$ cat config.mk
export PLATFORM = asap7
export DESIGN_NAME = ssd_scan_controller
export DESIGN_NICKNAME = d
export VERILOG_FILES = /design/src/rtl/ssd_scan_controller.sv
export SDC_FILE = /design/constraint.sdc
export NUM_CORES = 1
export LEC_CHECK = 0
export ABC_AREA = 1
export BUFFER_PORTS_ARGS = -buffer_cell BUFx4_ASAP7_75t_R
export CORE_MARGIN = 1
export CORE_UTILIZATION = 48
export CORNER = TC
export CTS_CLUSTER_SIZE = 28
export DETAILED_ROUTE_END_ITERATION = 8
export GPL_TIMING_DRIVEN = 1
export PLACE_DENSITY_LB_ADDON = 0.3
export SYNTH_ARGS = -nofsm -noshare
export SYNTH_HDL_FRONTEND = slang
export SYNTH_SLANG_ARGS = --single-unit
$ cat constraint.sdc
# times in ps, capacitances in fF
create_clock -name clk -period 1187 [get_ports clk]
set_input_delay 296.75 -clock clk [delete_from_list [all_inputs] [get_ports clk]]
set_output_delay 296.75 -clock clk [all_outputs]
set_load 10 [all_outputs]
$ cat src/rtl/ssd_scan_controller.sv
// ssd_scan_controller
// Scans the shared 7-segment cathode bus across eight anodes. Digit writes go
// to a shadow bank. A commit copies the shadow bank into the displayed
// (active) bank at a frame boundary, so a frame never mixes old and new digits.
// Each digit slot starts with a blanking gap that suppresses ghosting.
module ssd_scan_controller #(
    parameter int DIGIT_CYCLES = 100000,
    parameter int BLANK_CYCLES = 2000
) (
    input  logic       clk,
    input  logic       Reset,
    input  logic       wr_en,
    input  logic [2:0] wr_addr,
    input  logic [7:0] wr_data,
    input  logic       commit,
    input  logic [7:0] digit_en,
    output logic       commit_pending,
    output logic       frame_tick,
    output logic [7:0] An,
    output logic [6:0] Cath,
    output logic       Dp
);

    localparam int            CW        = $clog2(DIGIT_CYCLES);
    localparam logic [CW-1:0] CNT_LAST  = CW'(DIGIT_CYCLES - 1);
    localparam logic [CW-1:0] CNT_BLANK = CW'(BLANK_CYCLES);
    localparam logic [7:0]    BLANK_DIG = 8'h40;

    logic [CW-1:0] cnt;
    logic [2:0]    idx;
    logic [7:0]    shadow     [8];
    logic [7:0]    active     [8];
    logic [7:0]    shadow_nxt [8];
    logic          pending;
    logic          boundary;
    logic          do_copy;

    logic [7:0]    cur_digit;
    logic          lit;
    logic [7:0]    an_nxt;
    logic [6:0]    cath_nxt;
    logic          dp_nxt;

    // Hex digit to active-low segments, bit order {a,b,c,d,e,f,g}.
    function automatic logic [6:0] seg_decode(input logic [3:0] v);
        case (v)
            4'h0:    seg_decode = 7'b0000001;
            4'h1:    seg_decode = 7'b1001111;
            4'h2:    seg_decode = 7'b0010010;
            4'h3:    seg_decode = 7'b0000110;
            4'h4:    seg_decode = 7'b1001100;
            4'h5:    seg_decode = 7'b0100100;
            4'h6:    seg_decode = 7'b0100000;
            4'h7:    seg_decode = 7'b0001111;
            4'h8:    seg_decode = 7'b0000000;
            4'h9:    seg_decode = 7'b0000100;
            4'hA:    seg_decode = 7'b0001000;
            4'hB:    seg_decode = 7'b1100000;
            4'hC:    seg_decode = 7'b0110001;
            4'hD:    seg_decode = 7'b1000010;
            4'hE:    seg_decode = 7'b0110000;
            default: seg_decode = 7'b0111000;
        endcase
    endfunction

    assign boundary       = (idx == 3'd7) && (cnt == CNT_LAST);
    assign do_copy        = boundary && (pending || commit);
    assign commit_pending = pending;

    // Shadow bank as it will look after this edge; a copy on the boundary
    // must include a write landing in the same cycle.
    always_comb begin
        for (int i = 0; i < 8; i++) begin
            shadow_nxt[i] = shadow[i];
        end
        if (wr_en) begin
            shadow_nxt[wr_addr] = wr_data;
        end
    end

    // Slot counter and digit index.
    always_ff @(posedge clk or posedge Reset) begin
        if (Reset) begin
            cnt <= '0;
            idx <= 3'd0;
        end else if (cnt == CNT_LAST) begin
            cnt <= '0;
            idx <= idx + 3'd1;
        end else begin
            cnt <= cnt + 1'b1;
        end
    end

    // Shadow bank writes and atomic shadow-to-active copy.
    always_ff @(posedge clk or posedge Reset) begin
        if (Reset) begin
            for (int i = 0; i < 8; i++) begin
                shadow[i] <= BLANK_DIG;
                active[i] <= BLANK_DIG;
            end
        end else begin
            for (int i = 0; i < 8; i++) begin
                shadow[i] <= shadow_nxt[i];
                if (do_copy) begin
                    active[i] <= shadow_nxt[i];
                end
            end
        end
    end

    // Commit request latch and frame boundary pulse.
    always_ff @(posedge clk or posedge Reset) begin
        if (Reset) begin
            pending    <= 1'b0;
            frame_tick <= 1'b0;
        end else begin
            frame_tick <= boundary;
            if (do_copy) begin
                pending <= 1'b0;
            end else if (commit) begin
                pending <= 1'b1;
            end
        end
    end

    // Next anode/cathode values from the current slot position.
    always_comb begin
        cur_digit = active[idx];
        lit       = (cnt >= CNT_BLANK) && digit_en[idx] && !cur_digit[6];
        an_nxt    = 8'hFF;
        cath_nxt  = 7'h7F;
        dp_nxt    = 1'b1;
        if (lit) begin
            an_nxt[idx] = 1'b0;
            cath_nxt    = seg_decode(cur_digit[3:0]);
            dp_nxt      = ~cur_digit[7];
        end
    end

    // Output register; the pins lag the slot state by one clock.
    always_ff @(posedge clk or posedge Reset) begin
        if (Reset) begin
            An   <= 8'hFF;
            Cath <= 7'h7F;
            Dp   <= 1'b1;
        end else begin
            An   <= an_nxt;
            Cath <= cath_nxt;
            Dp   <= dp_nxt;
        end
    end

endmodule

==> impl_metrics.env, run 1 <==
export IMPL_ant_nets=0
export IMPL_leakage_uw=0.09464
export IMPL_min_to="cnt[0]"
export IMPL_postCtsSetupRepairBufs=0
export IMPL_status="complete, no violations"
export IMPL_setup_viol=0
export IMPL_synthArstFlopShare_pct=100.0
export IMPL_insertion_delay_ps=86
export IMPL_p_clk_share_pct=49.1
export IMPL_grt_use_m3_pct=15.88
export IMPL_cp_start_kind="primary input"
export IMPL_min_period_ps=562.3
export IMPL_cts_hold_buf=0
export IMPL_synth_seq_cells=134
export IMPL_remaining_drc_errors=0
export IMPL_htreeDepth=4
export IMPL_cts_tree="done"
export IMPL_clk_pin_slew_ps=16
export IMPL_avgSynthCellArea_um2=0.1368
export IMPL_p_total_uw=284.4
export IMPL_synthTopCellsByCount="INVx1, DFFASRHQNx1, OAI21x1"
export IMPL_gp_congestion=0.5412
export IMPL_rsz0062_at_grt="false"
export IMPL_grt_start_max_net_pins=81
export IMPL_critPathKind="primary input to flip-flop"
export IMPL_yosysSeqAreaShare_pct=45.49
export IMPL_whs_path_depth=0
export IMPL_p_int_uw=200.4
export IMPL_drive_gt1_share_pct=17.24
export IMPL_grt_pass1_wl_mm=3.113
export IMPL_start_util_pct=48.67
export IMPL_area_growth_syn_to_layout_pct=12.89
export IMPL_netlist_instances=816
export IMPL_groute_usage_overall_pct=8.082
export IMPL_ys_flop_type="DFFASRHQNx1"
export IMPL_chipHeight_um=17.25
export IMPL_post_route_period_util_pct=47.37
export IMPL_grt_pass1_vias=6310
export IMPL_die_area_um2=297.6
export IMPL_finalHoldViolCount=0
export IMPL_grtUsagem2_pct=19.54
export IMPL_p_seq_share_pct=37.7
export IMPL_grt_util_m4_pct=2.732
export IMPL_holdCritStartpoint="cnt[0]"
export IMPL_core_area_um2=229.4
export IMPL_fp_row_count=56
export IMPL_yosys_area_top_type="DFFASRHQNx1"
export IMPL_r2r_end="active[30]"
export IMPL_dp_cells=1066
export IMPL_power_density_mw_per_mm2=2256
export IMPL_fmax_mhz=1778
export IMPL_yosysTopAreaCellShare_pct=45.49
export IMPL_switching_power_uw=83.98
export IMPL_routed_wl_mm=1.887
export IMPL_diodes=0
export IMPL_min_path_type="flip-flop to flip-flop"
export IMPL_crit_arrival_ps=630
export IMPL_io_pins=41
export IMPL_synthesis_area_um2=111.7
export IMPL_fin_nets=996
export IMPL_via_per_inst=6.314
export IMPL_cts_buffers=17
export IMPL_dp_hpwl_mm=1.242
export IMPL_fp_dieW_um=17.25
export IMPL_grt_busiest_layer="M2"
export IMPL_switching_share_pct=29.52
export IMPL_r2r_slack_ps=697
export IMPL_required_ps=1254
export IMPL_clock_skew_ps=7.169
export IMPL_tightest_slew_ps=216.6
export IMPL_post_cts_resized=0
export IMPL_cts_root_buf="BUFx4"
export IMPL_drt_initial_drc_count=120
export IMPL_power_frac_comb_pct=13.2
export IMPL_dr_pass1_iters=4
export IMPL_final_cells=1098
export IMPL_cts_sink_count=134
export IMPL_via_count=6933
export IMPL_slew_violations=0
export IMPL_reg2reg_depth=6
export IMPL_tns_ps=0
export IMPL_ys_warn_count=1
export IMPL_clock_path_buffers=2
export IMPL_reg2reg_from="idx[2]"
export IMPL_synthTopCellsByArea="DFFASRHQNx1, OAI21x1, NAND2x1"
export IMPL_crit_fanout=49
export IMPL_maxCapViolations=0
export IMPL_grt_overflow=0
export IMPL_slew_headroom_pct=32.33
export IMPL_synth_cell_types=31
export IMPL_endpoint_kind="flip-flop"
export IMPL_ir_worst_vdd_mv=1.062
export IMPL_place_port_buffers=38
export IMPL_wl_per_cell_um=1.719
export IMPL_yosysMostFrequentCell="INVx1"
==> placed cells by master, fill, tap and decap left out <==
| cell type | n |
|---|---|
| XOR2x2 | 10 |
| OR4x1 | 6 |
| OR3x1 | 7 |
| NAND2x2 | 5 |
| OAI21x1 | 132 |
| BUFx4 | 39 |
| XOR2x1 | 1 |
| AO22x1 | 2 |
| NOR3x1 | 2 |
| AOI21x1 | 35 |
| INVx3 | 1 |
| INVx2 | 4 |
| INVx6 | 2 |
| AND5x1 | 1 |
| TIEHIx1 | 134 |
| AND2x2 | 8 |
| XNOR2x2 | 1 |
| NOR2x2 | 6 |
| AND3x1 | 10 |
| INVx4 | 3 |
| NAND3x1 | 3 |
| DFFASRHQNx1 | 134 |
| AO21x1 | 8 |
| CKINVDCx5p33 | 1 |
| OA211x2 | 1 |
| INVx8 | 1 |
| BUFx3 | 6 |
| NOR2x1 | 70 |
| NAND2x1 | 92 |
| BUFx8 | 1 |
| BUFx10 | 20 |
| OA21x2 | 57 |
| AND4x1 | 1 |
| INVx5 | 4 |
| INVx1 | 178 |
==> registers in the layout, indices dropped and copies added, names as in the netlist <==
register        flops
An                  8
Cath                7
Dp                  1
active             48
cnt                17
commit_pending      1
frame_tick          1
idx                 3
shadow             48
==> critical path, stage by stage <==
cell and delay, ps:
BUFx4 23, NOR2x1 11, BUFx3 90, INVx1 39, NAND2x2 21, BUFx3 77
OAI21x1 26
==> stage by stage <==
stage	worst slack (ps)	area (µm²)	hold slack, ps	util, %
CTS	644.0	126.1	54.84	54.94
floorplan	326.8	117.5	50.94	-
global placement	563.0	120.5	52.18	52.52
detailed placement	562.2	120.5	52.71	52.52
global route	629.8	126.1	56.89	54.94
finish	624.7	126.1	54.67	54.94
==> how the worst max path moves through the flow <==
stage,end,start,depth (start not counted),slack (ps)
global route,active[14],commit,7,630
global placement,active[51],commit,7,563
detailed placement,active[51],commit,7,562
floorplan,An[0],Reset,1,327
CTS,active[14],commit,7,644
finish,active[14],commit,7,625
==> routing by layer <==
layer	wire, µm	part of all wire [%]
M6	0	0
M3	932	49
M7	0	0
M4	177	9.4
M5	23	1.2
M2	754	40
==> final cells by class <==
cell class	count	area (µm²)
Clock buffer	22	4.359
Clock inverter	10	1.210
Fill cell	1185	103.4
Inverter	184	8.252
Multi-Input combinational cell	458	47.91
Sequential cell	134	50.80
Tap cell	112	3.266
Tie cell	134	5.861
Timing Repair Buffer	44	4.403
==> kinds of logic after synthesis <==
group | count (synthesis) | synth area share, %
AO/OA/AOI/OAI | 235 | 23.62
XOR/XNOR | 12 | 1.737
buffers and inverters | 223 | 11.57
AND/OR/NAND/NOR | 211 | 17.55
other | 1 | 0.03917
flip-flops | 134 | 45.49
==> power groups by stage <==
stage / clock network, µW / registers (µW) / logic [µW]
floorplan: 0 / 110 / 32.0
CTS: 141 / 107 / 37.5
global route: 145 / 108 / 39.9
global placement: 0 / 109 / 36.9
detailed placement: 0 / 110 / 37.3
finish: 140 / 107 / 37.5
Note: power is estimated with default switching activity, not from simulation.
==> run 2, diff against run 1 <==
--- a/config.mk
+++ b/config.mk
@@ -5,7 +5,7 @@
 export SDC_FILE = /design/constraint.sdc
 export NUM_CORES = 1
 export LEC_CHECK = 0
-export ABC_AREA = 1
+export ABC_AREA = 0
 export BUFFER_PORTS_ARGS = -buffer_cell BUFx4_ASAP7_75t_R
 export CORE_MARGIN = 1
 export CORE_UTILIZATION = 48
==> constraint.sdc (replaced) <==
# times in ps, capacitances in fF
create_clock -name clk -period 470 [get_ports clk]
set_input_delay 117.5 -clock clk [delete_from_list [all_inputs] [get_ports clk]]
set_output_delay 117.5 -clock clk [all_outputs]
set_load 10 [all_outputs]
==> run 2 against run 1 <==
Compared with the run above: count of clock-buffer cells in the layout increased by 2; largest cell class unchanged; clock skew down 1.2 ps; synthesized area down 16%; highest routed layer unchanged; cell count is 21% lower; critical path type is now flip-flop to flip-flop.
==> impl_metrics.env, run 2 <==
export IMPL_post_cts_resized=0
export IMPL_power_density_mw_per_mm2=6907
export IMPL_clk_pin_slew_ps=15
export IMPL_routed_wl_mm=1.640
export IMPL_synthTopCellsByArea="DFFASRHQNx1, NAND2x1, OA21x2"
export IMPL_diodes=0
export IMPL_via_count=5796
export IMPL_die_area_um2=254.2
export IMPL_synthTopCellsByCount="DFFASRHQNx1, NAND2x1, OA21x2"
export IMPL_pre_cts_ws_ps=102.3
export IMPL_crit_arrival_ps=460
export IMPL_crit_path_frequent_cell="OR3x1"
export IMPL_most_common_layout_cells="DFFASRHQNx1, TIEHIx1, NAND2x1"
export IMPL_min_period_ps=397.4
export IMPL_cp_start_kind="flip-flop"
export IMPL_yosysMostFrequentCell="DFFASRHQNx1"
export IMPL_grt_start_max_net_pins=97
export IMPL_cts_buffers=17
export IMPL_htreeDepth=4
export IMPL_crit_chain="BUFx3 > OR3x1 > OR3x1 > BUFx10 > NAND2x1 > OA21x2"
export IMPL_crit_family="flip-flops"
export IMPL_start_util_pct=48.84
export IMPL_fillers=914
export IMPL_wl_per_cell_um=1.896
export IMPL_synth_seq_cells=134
export IMPL_ir_worst_vdd_mv=2.094
export IMPL_synthesis_area_um2=93.33
export IMPL_area_growth_syn_to_layout_pct=17.04
export IMPL_post_route_period_util_pct=84.56
export IMPL_crit_slowest_cell="DFFASRHQNx1"
export IMPL_fp_dieW_um=15.94
export IMPL_cts_tree="done"
export IMPL_top_regs="active: 48 flops, shadow: 48 flops, cnt: 17 flops"
export IMPL_fin_nets=773
export IMPL_grt_overflow=0
export IMPL_holdWs_ps=61.01
export IMPL_io_pins=41
export IMPL_gp_congestion=0.5685
export IMPL_dr_pass1_iters=4
export IMPL_groute_usage_overall_pct=8.304
export IMPL_cts_root_buf="BUFx4"
export IMPL_clock_path_buffers=2
export IMPL_dp_hpwl_mm=1.131
export IMPL_remaining_drc_errors=0
export IMPL_min_path_type="flip-flop to flip-flop"
export IMPL_via_per_inst=6.701
export IMPL_clock_skew_ps=5.931
export IMPL_avgSynthCellArea_um2=0.1609
export IMPL_fin_ws_ps=72.55
export IMPL_cts_sink_count=134
export IMPL_ys_warn_count=1
export IMPL_synth_cell_types=35
export IMPL_tns_ps=0
export IMPL_rsz0062_at_grt="false"
export IMPL_critPathKind="flip-flop to flip-flop"
export IMPL_status="complete, no violations"
export IMPL_drt_initial_drc_count=143
export IMPL_required_ps=532
export IMPL_cts_hold_buf=0
export IMPL_tightest_slew_ps=202.5
export IMPL_drive_gt1_share_pct=27.79
export IMPL_yosys_area_top_type="DFFASRHQNx1"
export IMPL_postCtsSetupRepairBufs=0
export IMPL_fp_row_count=51
export IMPL_synthArstFlopShare_pct=100.0
export IMPL_insertion_delay_ps=84
export IMPL_crit_fanout=96
export IMPL_grt_pass1_vias=5389
export IMPL_critical_path_max_stage_delay_ps=110
export IMPL_endpoint_kind="flip-flop"
export IMPL_ant_nets=0
export IMPL_core_area_um2=191.1
export IMPL_place_port_buffers=38
export IMPL_slew_violations=0
export IMPL_yosysSeqAreaShare_pct=54.43
export IMPL_maxCapViolations=0
export IMPL_grt_pass1_wl_mm=2.680
export IMPL_slew_headroom_pct=36.72
export IMPL_chipHeight_um=15.94
export IMPL_leakage_uw=0.08715
export IMPL_ys_flop_type="DFFASRHQNx1"
export IMPL_path_buf_inv=2
export IMPL_setup_viol=0
export IMPL_fmax_mhz=2516
export IMPL_netlist_instances=580
export IMPL_yosysTopAreaCellShare_pct=54.43
export IMPL_finalHoldViolCount=0
## run 2: cell type report
| cell class | count | area [µm²] | share of cell area [%] |
|---|---|---|---|
| well taps | 102 | 2.974 | 2.723 |
| repair buffers | 48 | 4.870 | 4.458 |
| tie cells | 134 | 5.861 | 5.366 |
| clock inverters | 8 | 0.6998 | 0.6407 |
| inverters | 39 | 1.750 | 1.602 |
| multi-input cells | 376 | 37.65 | 34.46 |
| clock buffers | 24 | 4.636 | 4.245 |
| flip-flops and latches | 134 | 50.80 | 46.50 |
## run 2: worst reg2reg max path, delay by kind of cell (launching register included)
family / cells / stage delay (ps)
compound gates: 1 / 26
simple gates: 3 / 151
flops: 1 / 110
buf+inv: 2 / 89
## run 2: metal layers
layer  track usage, %  share of wire (%)  wire length [µm]  up-vias
M7                  0                  0                 0        -
M6                  0                  0                 0        0
M5              2.326                2.4                40        0
M4              2.272                8.2               135       42
M3              16.50                 51               829      270
M2              19.76                 39               634     3317
M1                  -                  -                 -     2167
## run 2: final timing paths
kind,startpoint,end,slack [ps],depth (start not counted)
hold reg to reg,cnt[0],cnt[0],61,0
setup reg to reg,idx[1],active[59],73,6
min in group asynchronous,Reset,active[63],78,2
setup / recovery,idx[1],active[59],73,6
max in group asynchronous,Reset,active[8],256,3
hold / removal,cnt[0],cnt[0],61,0
## run 2: logic make-up (layout without fill, tap and decap cells)
| kind of cell | count (synthesis) | after routing | share of synthesized area [%] |
|---|---|---|---|
| simple gates | 200 | 200 | 19.18 |
| flops | 134 | 134 | 54.43 |
| compound gates | 165 | 165 | 19.26 |
| buf+inv | 69 | 119 | 5.187 |
| other cells | 1 | 134 | 0.04687 |
| xor+xnor | 11 | 11 | 1.890 |
## run 2: where the power goes
| group | leakage (µW) | switching, µW | internal, µW |
|---|---|---|---|
| clock | 0.00769 | 137 | 210 |
| sequential | 0.0253 | 12.7 | 313 |
| combinational | 0.0542 | 43.8 | 37.8 |
## run 2: through the flow
stage	power (µW)	utilization [%]	instances	area, µm²
final	754.4	57.16	865	109.2
after global routing	774.3	57.16	865	109.2
after CTS	757.9	57.16	865	109.2
after detailed placement	412.2	54.37	833	103.9
after global placement	410.3	54.37	833	103.9
after floorplan	398.5	-	713	99.16
==> run 3, diff against run 2 <==
==> constraint.sdc (replaced) <==
# times in ps, capacitances in fF
create_clock -name clk -period 375 [get_ports clk]
set_input_delay 93.75 -clock clk [delete_from_list [all_inputs] [get_ports clk]]
set_output_delay 93.75 -clock clk [all_outputs]
set_load 10 [all_outputs]
==> run 3 against run 2 <==
Compared with the run above: die area unchanged; register-to-register slack got worse by 53 ps; clock skew shrank 0.99 ps; largest cell class unchanged; clock power grew 24%.
==> impl_metrics.env, run 3 (same netlist as run 2, synthesis figures left out) <==
export IMPL_via_count=5883
export IMPL_io_pins=41
export IMPL_reg2reg_from="cnt[2]"
export IMPL_htreeDepth=4
export IMPL_cts_sink_count=134
export IMPL_critical_path_max_stage_delay_ps=71
export IMPL_place_port_buffers=38
export IMPL_crit_chain="OR5x2 > OR4x1 > OR3x1 > BUFx3 > NAND2x1 > OA21x2"
export IMPL_multi_input_area_um2=37.65
export IMPL_status="complete, no violations"
export IMPL_grt_pass1_wl_mm=2.783
export IMPL_required_ps=438
export IMPL_fin_util_pct=57.46
export IMPL_fp_dieW_um=15.94
export IMPL_clock_path_buffers=2
export IMPL_min_period_ps=355.9
export IMPL_grt_overflow=0
export IMPL_routed_wl_mm=1.670
export IMPL_dr_pass1_iters=4
export IMPL_cts_buffers=17
export IMPL_post_route_period_util_pct=94.89
export IMPL_via_per_inst=6.770
export IMPL_drt_initial_drc_count=186
export IMPL_gp_congestion=0.5590
export IMPL_insertion_delay_ps=83
export IMPL_path_buf_inv=1
export IMPL_p_int_uw=706.9
export IMPL_setup_viol=0
export IMPL_clk_pin_slew_ps=15
export IMPL_top_regs="active: 48 flops, shadow: 48 flops, cnt: 17 flops"
export IMPL_switching_power_uw=235.3
export IMPL_ir_worst_vdd_mv=2.815
export IMPL_fin_nets=779
export IMPL_most_common_layout_cells="DFFASRHQNx1, TIEHIx1, NAND2x1"
export IMPL_post_cts_resized=0
export IMPL_p_seq_share_pct=43.3
export IMPL_drive_gt1_share_pct=28.16
export IMPL_r2r_end="active[38]"
export IMPL_min_path_type="primary input to async pin"
export IMPL_wl_m4_um=150
export IMPL_critPathKind="flip-flop to flip-flop"
export IMPL_p_clk_share_pct=45.7
export IMPL_postCtsSetupRepairBufs=0
export IMPL_maxCapViolations=0
export IMPL_clock_skew_ps=4.946
export IMPL_die_area_um2=254.2
export IMPL_area_growth_syn_to_layout_pct=17.65
export IMPL_ant_nets=0
export IMPL_cp_start_kind="flip-flop"
export IMPL_reg2reg_depth=6
export IMPL_core_area_um2=191.1
export IMPL_m3WireLength_um=856
export IMPL_diodes=0
export IMPL_remaining_drc_errors=0
export IMPL_endpoint_kind="flip-flop"
export IMPL_rsz0062_at_grt="false"
export IMPL_crit_family="simple AND/OR/NAND/NOR gates"
export IMPL_chipHeight_um=15.94
export IMPL_leakage_uw=0.08865
export IMPL_final_seq_area_um2=50.80
export IMPL_switching_share_pct=24.97
export IMPL_tightest_slew_ps=134.7
export IMPL_fp_row_count=51
export IMPL_power_density_mw_per_mm2=8582
export IMPL_wl_per_cell_um=1.922
export IMPL_crit_arrival_ps=419
export IMPL_grt_start_max_net_pins=50
export IMPL_fillers=930
export IMPL_start_util_pct=48.84
export IMPL_cts_hold_buf=0
export IMPL_finalHoldViolCount=0
export IMPL_slew_violations=0
export IMPL_cts_tree="done"
export IMPL_wl_m2_um=630
export IMPL_crit_slowest_cell="OR5x2"
export IMPL_power_frac_comb_pct=11.0
export IMPL_crit_fanout=31
export IMPL_slew_headroom_pct=57.91
export IMPL_r2r_slack_ps=19
export IMPL_groute_usage_overall_pct=8.595
export IMPL_dp_hpwl_mm=1.176
export IMPL_tns_ps=0
export IMPL_cts_root_buf="BUFx4"
export IMPL_grt_pass1_vias=5540
export IMPL_fmax_mhz=2810
run 3: cell types whose count changed in the layout (fill, tap and decap cells not counted), sizes merged:
cell | previous run | this run
BUF | 72 | 79
INV | 47 | 44
run 3: worst max path at each step:
stage	cells past startpoint	endpoint	slack, ps	from
3_3_place_gp	6	active[55]	32	cnt[4]
5_1_grt	6	active[62]	13	cnt[2]
4_1_cts	6	active[38]	22	cnt[2]
6_report	6	active[38]	19	cnt[2]
3_5_place_dp	6	active[62]	29	cnt[2]
2_1_floorplan	8	active[24]	43	cnt[0]
run 3: cell type report:
cell class	count	share of cell area, %
timing repair buffer	54	5.072
sequential	134	46.26
multi-input combinational	376	34.28
clock buffer	25	4.382
inverter	39	1.593
clock inverter	5	0.3585
tap	102	2.709
tie	134	5.338
run 3: power groups by stage:
stage | logic, µW | clock network, µW | registers (µW)
detailed placement | 102 | 0 | 416
global route | 109 | 448 | 409
finish | 103 | 431 | 408
global placement | 99.4 | 0 | 415
floorplan | 84.6 | 0 | 414
CTS | 102 | 434 | 408
run 3: stage by stage:
step	hold slack [ps]	instances	cell area, µm²	total power (µW)	setup WS, ps
4_1_cts	25.40	869	109.8	944.4	21.83
5_1_grt	21.75	869	109.8	966.3	13.01
2_1_floorplan	55.19	713	99.17	499.0	42.81
6_report	25.14	869	109.8	942.3	19.14
3_3_place_gp	66.64	839	104.6	514.6	32.35
3_5_place_dp	67.09	839	104.6	517.4	29.36
run 3: metal layers:
| layer | part of all wire [%] | track usage, % | vias to the layer above |
|---|---|---|---|
| M6 | 0 | 0 | 0 |
| M5 | 2.0 | 2.244 | 0 |
| M4 | 9.0 | 2.603 | 45 |
| M1 | - | - | 2177 |
| M3 | 51 | 16.89 | 328 |
| M7 | 0 | 0 | - |
| M2 | 38 | 20.55 | 3333 |
